`src/rtl/down_counter_16_pkg.sv`:
```
// Shared definitions for the 16-bit loadable down-counter/timer.
//   WIDTH   : datapath width of the count and reload registers
//   state_t : controller state encoding (IDLE, RUN, DONE; 2'b11 is illegal)
package down_counter_16_pkg;

    localparam int WIDTH = 16;

    typedef enum logic [1:0] {
        ST_IDLE = 2'b00,
        ST_RUN  = 2'b01,
        ST_DONE = 2'b10
    } state_t;

endpackage

```
`src/rtl/down_counter_16_decr.sv`:
```
// 16-bit ripple-borrow decrementer built from half-subtractors.
// The bits are grouped as four 4-bit slices chained through the borrow.
//   a      : operand
//   d      : a - 1 (modulo 2^16)
//   borrow : borrow out of the top bit; high exactly when a == 0
module decr_16
    import down_counter_16_pkg::*;
(
    input  logic [WIDTH-1:0] a,
    output logic [WIDTH-1:0] d,
    output logic             borrow
);

    // b[k] is the borrow into bit k; subtracting one means bit 0 always
    // sees a borrow-in.
    logic [WIDTH:0] b;

    assign b[0] = 1'b1;

    genvar gi, gj;
    generate
        for (gi = 0; gi < WIDTH / 4; gi++) begin : g_slice
            for (gj = 0; gj < 4; gj++) begin : g_bit
                localparam int K = gi * 4 + gj;
                // Half-subtractor: difference and borrow-out.
                assign d[K]   = a[K] ^ b[K];
                assign b[K+1] = ~a[K] & b[K];
            end
        end
    endgenerate

    assign borrow = b[WIDTH];

endmodule

```
`src/rtl/down_counter_16.sv`:
```
// 16-bit loadable down-counter/timer with terminal-count pulse and optional
// auto-reload.
//   clk  : rising-edge clock
//   res  : synchronous active-high reset (highest priority)
//   in   : load value
//   load : load `in` into the count and reload registers
//   dec  : decrement strobe, one decrement per cycle while high
//   auto : auto-reload enable, sampled on each dec cycle
//   o    : current count (registered)
//   zero : o == 0 (combinational)
//   tc   : one-cycle terminal-count pulse (registered)
//   busy : state is RUN
module down_counter_16
    import down_counter_16_pkg::*;
(
    input  logic             clk,
    input  logic             res,
    input  logic [WIDTH-1:0] in,
    input  logic             load,
    input  logic             dec,
    input  logic             auto,
    output logic [WIDTH-1:0] o,
    output logic             zero,
    output logic             tc,
    output logic             busy
);

    logic [WIDTH-1:0] count_reg, count_next;
    logic [WIDTH-1:0] reload_reg, reload_next;
    state_t           state_reg, state_next;
    logic             tc_reg, tc_next;

    logic [WIDTH-1:0] dec_value;
    logic             dec_borrow;

    decr_16 u_decr (
        .a      (count_reg),
        .d      (dec_value),
        .borrow (dec_borrow)
    );

    // Next-state selection: load > dec > hold (reset handled in the register).
    always_comb begin
        count_next  = count_reg;
        reload_next = reload_reg;
        state_next  = state_reg;
        tc_next     = 1'b0;

        if (load) begin
            count_next  = in;
            reload_next = in;
            state_next  = (in != '0) ? ST_RUN : ST_IDLE;
        end else begin
            case (state_reg)
                ST_RUN: begin
                    if (dec) begin
                        if (dec_borrow) begin
                            // Count already sits at 0: either wrap to the
                            // reload value or expire. The borrow never wraps
                            // the count to all-ones.
                            if (auto) begin
                                count_next = reload_reg;
                            end else begin
                                state_next = ST_DONE;
                            end
                        end else begin
                            count_next = dec_value;
                            // 1 -> 0 transition is the terminal count; the
                            // state stays RUN so the following dec decides
                            // between wrap and expiry.
                            tc_next    = (dec_value == '0);
                        end
                    end
                end
                ST_IDLE, ST_DONE: begin
                end
                default: begin
                    // Illegal encoding recovers to IDLE.
                    state_next = ST_IDLE;
                end
            endcase
        end
    end

    always_ff @(posedge clk) begin
        if (res) begin
            count_reg  <= '0;
            reload_reg <= '0;
            state_reg  <= ST_IDLE;
            tc_reg     <= 1'b0;
        end else begin
            count_reg  <= count_next;
            reload_reg <= reload_next;
            state_reg  <= state_next;
            tc_reg     <= tc_next;
        end
    end

    assign o    = count_reg;
    assign zero = (count_reg == '0);
    assign tc   = tc_reg;
    assign busy = (state_reg == ST_RUN);

endmodule

```
`config.mk`:
```
export PLATFORM = asap7
export DESIGN_NAME = down_counter_16
export DESIGN_NICKNAME = d
export VERILOG_FILES = /design/src/rtl/down_counter_16_pkg.sv /design/src/rtl/down_counter_16_decr.sv /design/src/rtl/down_counter_16.sv
export SDC_FILE = /design/constraint.sdc
export NUM_CORES = 1
export LEC_CHECK = 0
export BUFFER_PORTS_ARGS = -buffer_cell BUFx4_ASAP7_75t_R
export CAP_MARGIN = 10
export CORE_UTILIZATION = 40
export CORNER = TC
export CTS_CLUSTER_DIAMETER = 40
export CTS_CLUSTER_SIZE = 40
export DETAILED_ROUTE_END_ITERATION = 16
export PLACE_DENSITY = 0.59
export SLEW_MARGIN = 10
export SYNTH_ARGS = -nofsm -noshare
export SYNTH_HDL_FRONTEND = slang
export SYNTH_HIERARCHICAL = 1
export SYNTH_MINIMUM_KEEP_SIZE = 0
export SYNTH_SLANG_ARGS = --single-unit
```
`constraint.sdc`:
```
# times in ps, capacitances in fF
create_clock -name clk -period 560 [get_ports clk]
set_clock_uncertainty 10 [all_clocks]
set_input_delay 56 -clock clk [delete_from_list [all_inputs] [get_ports clk]]
set_output_delay 56 -clock clk [all_outputs]
set_load 5 [all_outputs]
```
* Word level (Yosys, flattened, before mapping)
Index checks and enable logic that the tools add are counted. Widths: inputs -> output; s select.
Storage, ports and cells: register bits after elaboration 35, input port bits 21, output and inout port bits 19, word-level logic and storage cells 80
Operators by class: eq/ne operators 7, mux-type cells 11, bitwise logic cells 48, reductions and logical operators 10
Operators by type and width (count):
- $mux 16 | 5
- $logic_not 16->1 | 2
- $not 1->1 | 18
- $reduce_bool 16->1 | 1
- $and 1x1->1 | 15
- $xor 1x1->1 | 15
- $ne 3x3->1 const B | 3
- $mux 2 | 4
- $reduce_or 5->1 | 1
- $pmux 2 s2 | 1
- $reduce_and 4->1 | 1
- $reduce_bool 2->1 | 2
- $ne 3x2->1 const B | 1
- $reduce_and 3->1 | 1
- $eq 2x1->1 const B | 1
- $eq 2x2->1 const B | 1
- $logic_not 2->1 | 1
- $ne 2x2->1 const B | 1
- $reduce_or 2->1 | 1
- $mux 1 | 1

* Logic depth before layout (Yosys ltp)
Gate-level depths: netlist of the first run.
word-level depth 20, gate-level depth with buffers 12, mapped depth without buffers 9

* Cells and area by module
The synthesis of the first run kept the hierarchy.
By module, submodules not included:
- down_counter_16 | times used 1, cells each 249, area each 29.481 um2, seq. area each 10.206 um2
- decr_16 | times used 1, cells each 36, area each 4.243 um2, seq. area each 0.000 um2

* Worst setup path after synthesis of the first run
OpenSTA, ideal clock, no wires.
path kind reg2reg, from reg count_reg[0] (netlist: o[0]), to reg count_reg[1] (netlist: o[1]), library setup time 20.3 ps, data arrival time 429.2 ps, data required time 529.7 ps, setup slack 100.5 ps, cell stages (with the launch flop) 13, path buffers 4, period minus slack after synthesis 459.5 ps, path through DFFHQNx1 -> INVx1 -> OR4x2 -> OR5x1 -> BUFx6f -> OR3x1 -> NOR2x1 -> BUFx4f -> BUFx6f -> BUFx3 -> OA21x2 -> AND4x1 -> AO221x2
On the way: word-level cells in the longest chain between the ends 20, elaborated cells between the ends (all ways) 23, those cells by class eq/ne (1); mux (4); bitwise (17); reduce/logical (1)
RTL lines:
- start: declaration | line down_counter_16.sv:28 | logic [WIDTH-1:0] count_reg, count_next;
- start signal: assignment | line down_counter_16.sv:92 | count_reg <= count_next;
- $not 1->1 (no source line) *
- $and 1x1->1 * (15 in a row) | line down_counter_16_decr.sv:27 | assign b[K+1] = ~a[K] & b[K];
- net dec_borrow | line down_counter_16.sv:34 | logic dec_borrow;
- $mux 16 | line down_counter_16.sv:57 | if (dec_borrow) begin
- $mux 16 | line down_counter_16.sv:56 | if (dec) begin
- $mux 16 | line down_counter_16.sv:54 | case (state_reg)
- $mux 16 | line down_counter_16.sv:49 | if (load) begin
Mark *: on every way through the listed nets, which the timed path passes. The rest lies on a longest branch. The select of a mux whose other input is x is not followed. A chain may end at the register's enable or synchronous reset.

* Worst setup path after layout of the first run
from reg count_reg[0] (netlist: o[0]), to reg count_reg[14] (netlist: o[14])
The elaborated chain is that of the path after synthesis.

==> flow_metrics.env, run 1 <==
export IMPL_outcome="completed"
export IMPL_synth_fp_nets=306
export IMPL_pin_count=40
export IMPL_hold_depth=2
export IMPL_fillCellCount=453
export IMPL_ir_worst_vdd_mv=1.24
export IMPL_fraction_of_power_spent_switching_nets_pct=32.2
export IMPL_drv_max_cap_violation_count=0
export IMPL_cts_made_buffers=5
export IMPL_sequential_cell_area_um2=10.2
export IMPL_min_delay_start="in[15]"
export IMPL_cp_start_kind="flip-flop"
export IMPL_path_class="reg2reg"
export IMPL_clk_pin_slew_ps=34
export IMPL_setup_viol=0
export IMPL_clock_power_share_pct=21.7
export IMPL_m3RoutedLength_um=330
export IMPL_initialDrtViolationCount=84
export IMPL_worstReg2RegEnd="o[14]"
export IMPL_cts_root_buffer_cell="BUFx2_ASAP7_75t_R"
export IMPL_finalWirelength_um=754
export IMPL_cts_tree="done"
export IMPL_worst_slew_pin_slew_ps=201
export IMPL_fin_nets=333
export IMPL_synth_comb_area_leader="simple AND/OR/NAND/NOR gates"
export IMPL_synth_seq_cells=35
export IMPL_placer_congestion=0.573
export IMPL_synth_largest_area_cell="DFFHQNx1_ASAP7_75t_R"
export IMPL_internal_power_contribution_uw=138
export IMPL_crit_fanout=28
export IMPL_ctsHtreeMaxLevel=2
export IMPL_r2r_setup_slack_ps=77
export IMPL_psw_uw=65.7
export IMPL_r2r_worst_path_cells=10
export IMPL_end_point_of_the_most_critical_hold_path="reload_reg[15]"
export IMPL_routed_via_density=6.91
export IMPL_worst_ep_required_ps=591
export IMPL_antennaDiodeCount=0
export IMPL_reg2reg_from="o[0]"
export IMPL_power_density_mw_per_mm2=5270
export IMPL_layout_core_utilization_pct=47.6
export IMPL_portBuffers=39
export IMPL_overflow_left_after_global_routing=0
export IMPL_post_synth_instance_area_um2=33.7
export IMPL_worst_ep_arrival_time_ps=514
export IMPL_syn_inst=285
export IMPL_core_region_area_um2=81.3
export IMPL_drive_gt1_share_pct=42.0
export IMPL_die_height_um=11.2
export IMPL_grt_first_pass_wirelength_um=1200
export IMPL_simple_gate_share_of_the_synthesized_area_pct=31.9
export IMPL_post_synth_xor_area_fraction_pct=5.32
export IMPL_fin_setup_tns_ps=0
export IMPL_worstSkewPairLatency_ps=53
export IMPL_grt_start_max_net_pins=42
export IMPL_worstSetupEndpointType="flip-flop"
export IMPL_wl_m2_um=335
export IMPL_drt_wirelength_per_cell_um=1.99
export IMPL_die_outline_area_um2=125
export IMPL_cts_sinks=35
export IMPL_synth_lib_cells_used_distinct=25
export IMPL_multi_input_area_um2=20.3
export IMPL_syn2layout_area_growth_pct=14.7
export IMPL_finalWorstPathRequiredPeriod_ps=483
export IMPL_power_frac_comb_pct=37.1
export IMPL_cts_resized=0
export IMPL_period_utilization_pct=86.3
export IMPL_clock_tree_buffer_depth=2
export IMPL_yosysSeqAreaShare_pct=30.3
export IMPL_via_count=2612
export IMPL_fmax_mhz=2070
export IMPL_drt_first_pass_iters=4
export IMPL_synth_top_cells_by_area="DFFHQNx1_ASAP7_75t_R 30%, NAND2x1_ASAP7_75t_R 7.3%, OA21x2_ASAP7_75t_R 7.0%"
export IMPL_timing_slew_headroom_pct=37.2
export IMPL_synth_largest_type_area_fraction_pct=30.3
export IMPL_postCtsSetupRepairBufs=0
export IMPL_cts_hold_buffers=0
export IMPL_setup_repair_after_global_routing_missed_its_margin="false"
export IMPL_dr_wl_m4_um=68
export IMPL_placementRows=33
export IMPL_first_global_vias=2374
export IMPL_power_static_leakage_uw=0.0340
export IMPL_hold_removal_path_class="in2reg"
export IMPL_floorplan_die_width_um=11.2
export IMPL_synth_adder_area_share_pct=0
export IMPL_dp_final_hpwl_um=565
export IMPL_initial_utilization_pct=41.5
export IMPL_route_antenna_remaining_nets=0
export IMPL_sequentialPowerShare_pct=41.2
export IMPL_timing_hold_violations_final=0
export IMPL_slew_violations=0
export IMPL_remaining_drc_errors=0
export IMPL_global_route_usage_total_pct=7.61
export IMPL_synthesis_yosys_warnings=33
export IMPL_syn_mean_instance_area_um2=0.118
export IMPL_synth_compound_area_share_pct=23.0
==> cell usage in the layout (no fill, tap or decap) <==
cell type and instances:
AND5x1_ASAP7_75t_R 1, BUFx4_ASAP7_75t_R 39, OR3x1_ASAP7_75t_R 17, OR2x2_ASAP7_75t_R 7, OA21x2_ASAP7_75t_R 23, DFFHQNx1_ASAP7_75t_R 35, INVx1_ASAP7_75t_R 34, OR5x1_ASAP7_75t_R 6
AO221x2_ASAP7_75t_R 10, XNOR2x2_ASAP7_75t_R 9, OA211x2_ASAP7_75t_R 19, OR4x2_ASAP7_75t_R 2, NOR2x1_ASAP7_75t_R 18, AND4x1_ASAP7_75t_R 13, OR4x1_ASAP7_75t_R 7, AND3x1_ASAP7_75t_R 3
AO21x1_ASAP7_75t_R 13, XNOR2x1_ASAP7_75t_R 2, BUFx10_ASAP7_75t_R 1, BUFx4f_ASAP7_75t_R 1, OAI21x1_ASAP7_75t_R 4, AND2x2_ASAP7_75t_R 13, BUFx3_ASAP7_75t_R 1, NOR2x2_ASAP7_75t_R 1
BUFx2_ASAP7_75t_R 5, NAND2x1_ASAP7_75t_R 28
==> power groups by stage <==
stage	clock network (µW)	logic [µW]	registers [µW]
after floorplan	0	62.8	86.5
after global placement	0	75.6	87.3
after detailed placement	0	75.5	87.3
after CTS	44.8	75.8	84.1
after global routing	47.3	79.2	84.5
final	44.3	75.6	84.1
==> kinds of logic (layout without fill, tap and decap cells) <==
| kind of cell | Yosys count | in the layout |
|---|---|---|
| buffers and inverters | 54 | 81 |
| DFF | 35 | 35 |
| and+or+nand+nor | 116 | 116 |
| xor gates and xnor gates | 11 | 11 |
| AOI/OAI and AO/OA | 69 | 69 |
==> cells in the mapped netlist (all sizes together) <==
cell type,instances
XNOR2,11
AND3,3
AO21,13
OR4,9
AND5,1
NAND2,28
OA211,19
OA21,23
OAI21,4
AND4,13
DFFHQN,35
AO221,10
AND2,13
OR2,7
BUF,20
OR3,17
NOR2,19
OR5,6
INV,34
==> per-stage QoR <==
| step | hold WS (ps) | std cells | setup WS, ps | total power, µW | cell area [µm²] |
|---|---|---|---|---|---|
| 4_1_cts | 29.3 | 378 | 75.5 | 205 | 38.7 |
| 3_5_place_dp | 64.8 | 371 | 77.7 | 163 | 38.0 |
| 3_3_place_gp | 64.7 | 371 | 83.0 | 163 | 38.0 |
| 6_report | 29.1 | 378 | 77.0 | 204 | 38.7 |
| 5_1_grt | 25.4 | 378 | 57.6 | 211 | 38.7 |
| 2_1_floorplan | 62.9 | 285 | 101 | 149 | 33.7 |
==> worst max-delay path by stage <==
stage / start / endpoint / slack (ps) / cells after the start
floorplan: o[0] / o[1] / 101 / 12
global placement: o[0] / o[14] / 83 / 10
detailed placement: o[0] / o[14] / 78 / 10
CTS: o[0] / o[14] / 76 / 10
global route: o[0] / o[14] / 58 / 10
finish: o[0] / o[14] / 77 / 10
==> per-layer routing <==
metal,part of all wire (%),GRT usage [%]
M5,2.5,1.85
M4,9.0,2.21
M2,44,19.4
M3,44,13.6
M7,0,0
M6,0,0
==> layout make-up <==
cell class | count | area share, %
Clock buffer | 7 | 1.77
Sequential cell | 35 | 26.4
Inverter | 34 | 3.84
Tap cell | 66 | 4.97
Timing Repair Buffer | 40 | 10.5
Multi-Input combinational cell | 196 | 52.5
==> critical path, cell delays in order, from the launching register on <==
cell	delay, ps
DFFHQNx1_ASAP7_75t_R	64
INVx1_ASAP7_75t_R	29
OR4x2_ASAP7_75t_R	55
OR5x1_ASAP7_75t_R	75
OR3x1_ASAP7_75t_R	49
NOR2x1_ASAP7_75t_R	31
BUFx3_ASAP7_75t_R	58
OR2x2_ASAP7_75t_R	35
AO21x1_ASAP7_75t_R	17
OA211x2_ASAP7_75t_R	26
AO21x1_ASAP7_75t_R	19
Power figures use the tool's default switching activity.
==> run 2: changes to the inputs <==
--- a/config.mk
+++ b/config.mk
@@ -9,2 +9,3 @@
 export CAP_MARGIN = 10
+export CORE_MARGIN = 1.2
 export CORE_UTILIZATION = 40
@@ -15,3 +16,3 @@
 export PLACE_DENSITY = 0.59
-export SLEW_MARGIN = 10
+export SLEW_MARGIN = 25
 export SYNTH_ARGS = -nofsm -noshare
--- a/constraint.sdc
+++ b/constraint.sdc
@@ -5,2 +5,2 @@
 set_output_delay 56 -clock clk [all_outputs]
-set_load 5 [all_outputs]
+set_load 0.5 [all_outputs]
==> run 2 against run 1 <==
Against the previous run:
- non-clock buffer count stayed put
- count of clock-buffer cells in the layout is 1 higher
- routed wire length is 1.9% higher
- worst hold slack worse by 2.7 ps
- setup slack worse by 5.5 ps
- sequential power hardly changed
- die area is 7.3% higher
- critical path type unchanged
- critical path depth is 1 lower
- sequential share of layout area is 0.20 points lower
- register-to-register slack worse by 6 ps
- fmax is 1.1% lower
==> flow_metrics.env, run 2 (synthesized netlist as in run 1, its figures left out) <==
export IMPL_outcome="completed"
export IMPL_ctsHtreeMaxLevel=2
export IMPL_drv_max_cap_violation_count=0
export IMPL_floorplan_die_width_um=11.6
export IMPL_die_height_um=11.6
export IMPL_series_of_cell_instances_along_the_critical_path="INVx1 -> OR4x2 -> OR5x1 -> OR3x1 -> NOR2x1 -> BUFx3 -> OA21x2 -> AND4x1 -> AO221x2"
export IMPL_fin_nets=333
export IMPL_post_route_cell_area_um2=39.0
export IMPL_cts_hold_buffers=0
export IMPL_routed_via_density=7.05
export IMPL_mostFrequentLayoutCell="BUFx4_ASAP7_75t_R"
export IMPL_postCtsSetupRepairBufs=0
export IMPL_hold_removal_path_class="in2reg"
export IMPL_finalHoldWorstSlack_ps=26.4
export IMPL_drive_gt1_share_pct=42.2
export IMPL_core_region_area_um2=81.3
export IMPL_timing_slew_headroom_pct=39.5
export IMPL_grt_first_pass_wirelength_um=1200
export IMPL_cp_start_kind="flip-flop"
export IMPL_sequential_cell_area_um2=10.2
export IMPL_place_worst_setup_slack_ps=75.1
export IMPL_via_count=2673
export IMPL_timing_hold_violations_final=0
export IMPL_slowest_library_cell_on_the_worst_path="OR5x1_ASAP7_75t_R"
export IMPL_period_utilization_pct=87.2
export IMPL_post_dp_cell_area_um2=38.0
export IMPL_first_global_vias=2333
export IMPL_syn2layout_area_growth_pct=15.6
export IMPL_min_delay_start="in[15]"
export IMPL_cts_made_buffers=5
export IMPL_crit_fanout=28
export IMPL_power_density_mw_per_mm2=5440
export IMPL_worstSkewPairLatency_ps=54
export IMPL_initial_utilization_pct=41.5
export IMPL_drt_first_pass_iters=2
export IMPL_drt_wirelength_per_cell_um=2.03
export IMPL_remaining_drc_errors=0
export IMPL_overflow_left_after_global_routing=0
export IMPL_slew_violations=0
export IMPL_worst_ep_required_ps=589
export IMPL_fmax_mhz=2050
export IMPL_clock_tree_buffer_depth=2
export IMPL_power_static_leakage_uw=0.0345
export IMPL_placementRows=33
export IMPL_cts_sinks=35
export IMPL_fin_setup_tns_ps=0
export IMPL_reg2reg_from="o[0]"
export IMPL_fillCellCount=444
export IMPL_multi_input_area_um2=20.3
export IMPL_global_route_usage_total_pct=6.97
export IMPL_worstSetupEndpointType="flip-flop"
export IMPL_finalWorstPathRequiredPeriod_ps=489
export IMPL_ir_worst_vdd_mv=1.52
export IMPL_setup_crit_start="o[0]"
export IMPL_setup_repair_after_global_routing_missed_its_margin="false"
export IMPL_finalWirelength_um=768
export IMPL_clk_pin_slew_ps=38
export IMPL_dp_final_hpwl_um=571
export IMPL_max_stage_delay_ps=75
export IMPL_path_class="reg2reg"
export IMPL_most_common_layout_cells="39 x BUFx4_ASAP7_75t_R, 35 x DFFHQNx1_ASAP7_75t_R, 34 x INVx1_ASAP7_75t_R"
export IMPL_worst_ep_arrival_time_ps=517
export IMPL_cts_root_buffer_cell="BUFx2_ASAP7_75t_R"
export IMPL_route_antenna_remaining_nets=0
export IMPL_portBuffers=39
export IMPL_worst_slew_pin_slew_ps=193
export IMPL_initialDrtViolationCount=111
export IMPL_grt_start_max_net_pins=42
export IMPL_cts_tree="done"
export IMPL_antennaDiodeCount=0
export IMPL_layout_core_utilization_pct=47.9
export IMPL_pin_count=40
export IMPL_setup_viol=0
export IMPL_die_outline_area_um2=134
export IMPL_postLayoutSetupSlackWorst_ps=71.5
export IMPL_cts_resized=0
export IMPL_placer_congestion=0.569
[run 2: cell count changes in the layout (fill, tap and decap cells not counted), sizes merged]
cell	previous run	this run
BUF	47	48
[run 2: final timing paths]
path / cells past startpoint / slack [ps] / end
worst max register to register: 9 / 71 / o[8]
worst min-delay path: 2 / 26 / reload_reg[15]
worst max-delay path: 9 / 71 / o[8]
worst min register to register: 2 / 64 / reload_reg[10]
[run 2: final cells by class]
| type | instances | share of cell area [%] |
|---|---|---|
| Tap cell | 66 | 4.94 |
| Clock buffer | 8 | 2.51 |
| Timing Repair Buffer | 40 | 10.4 |
| Inverter | 34 | 3.81 |
| Sequential cell | 35 | 26.2 |
| Multi-Input combinational cell | 196 | 52.1 |
[run 2: where the power goes]
group / switching, µW / internal, µW
registers: 4.62 / 79.4
logic: 31.4 / 38.9
clock network: 26.4 / 31.4
total: 62.4 / 150
[run 2: per-stage QoR]
stage	std cells	total power (µW)
after CTS	379	212
after global routing	379	219
final	379	212
after global placement	371	157
after detailed placement	371	157
after floorplan	285	144
[run 2: per-layer routing]
metal | track usage (%) | wire [µm] | vias to the layer above
M7 | 0 | 0 | -
M2 | 18.4 | 340 | 1442
M1 | - | - | 1044
M3 | 11.7 | 330 | 168
M4 | 1.92 | 71 | 19
M6 | 0 | 0 | 0
M5 | 2.23 | 25 | 0
[run 2: worst max-delay path: cells and delay by family, from the launching register on]
kind	cells	cell delay [ps]
simple gates	5	242
flops	1	65
buf+inv	2	89
compound gates	2	60
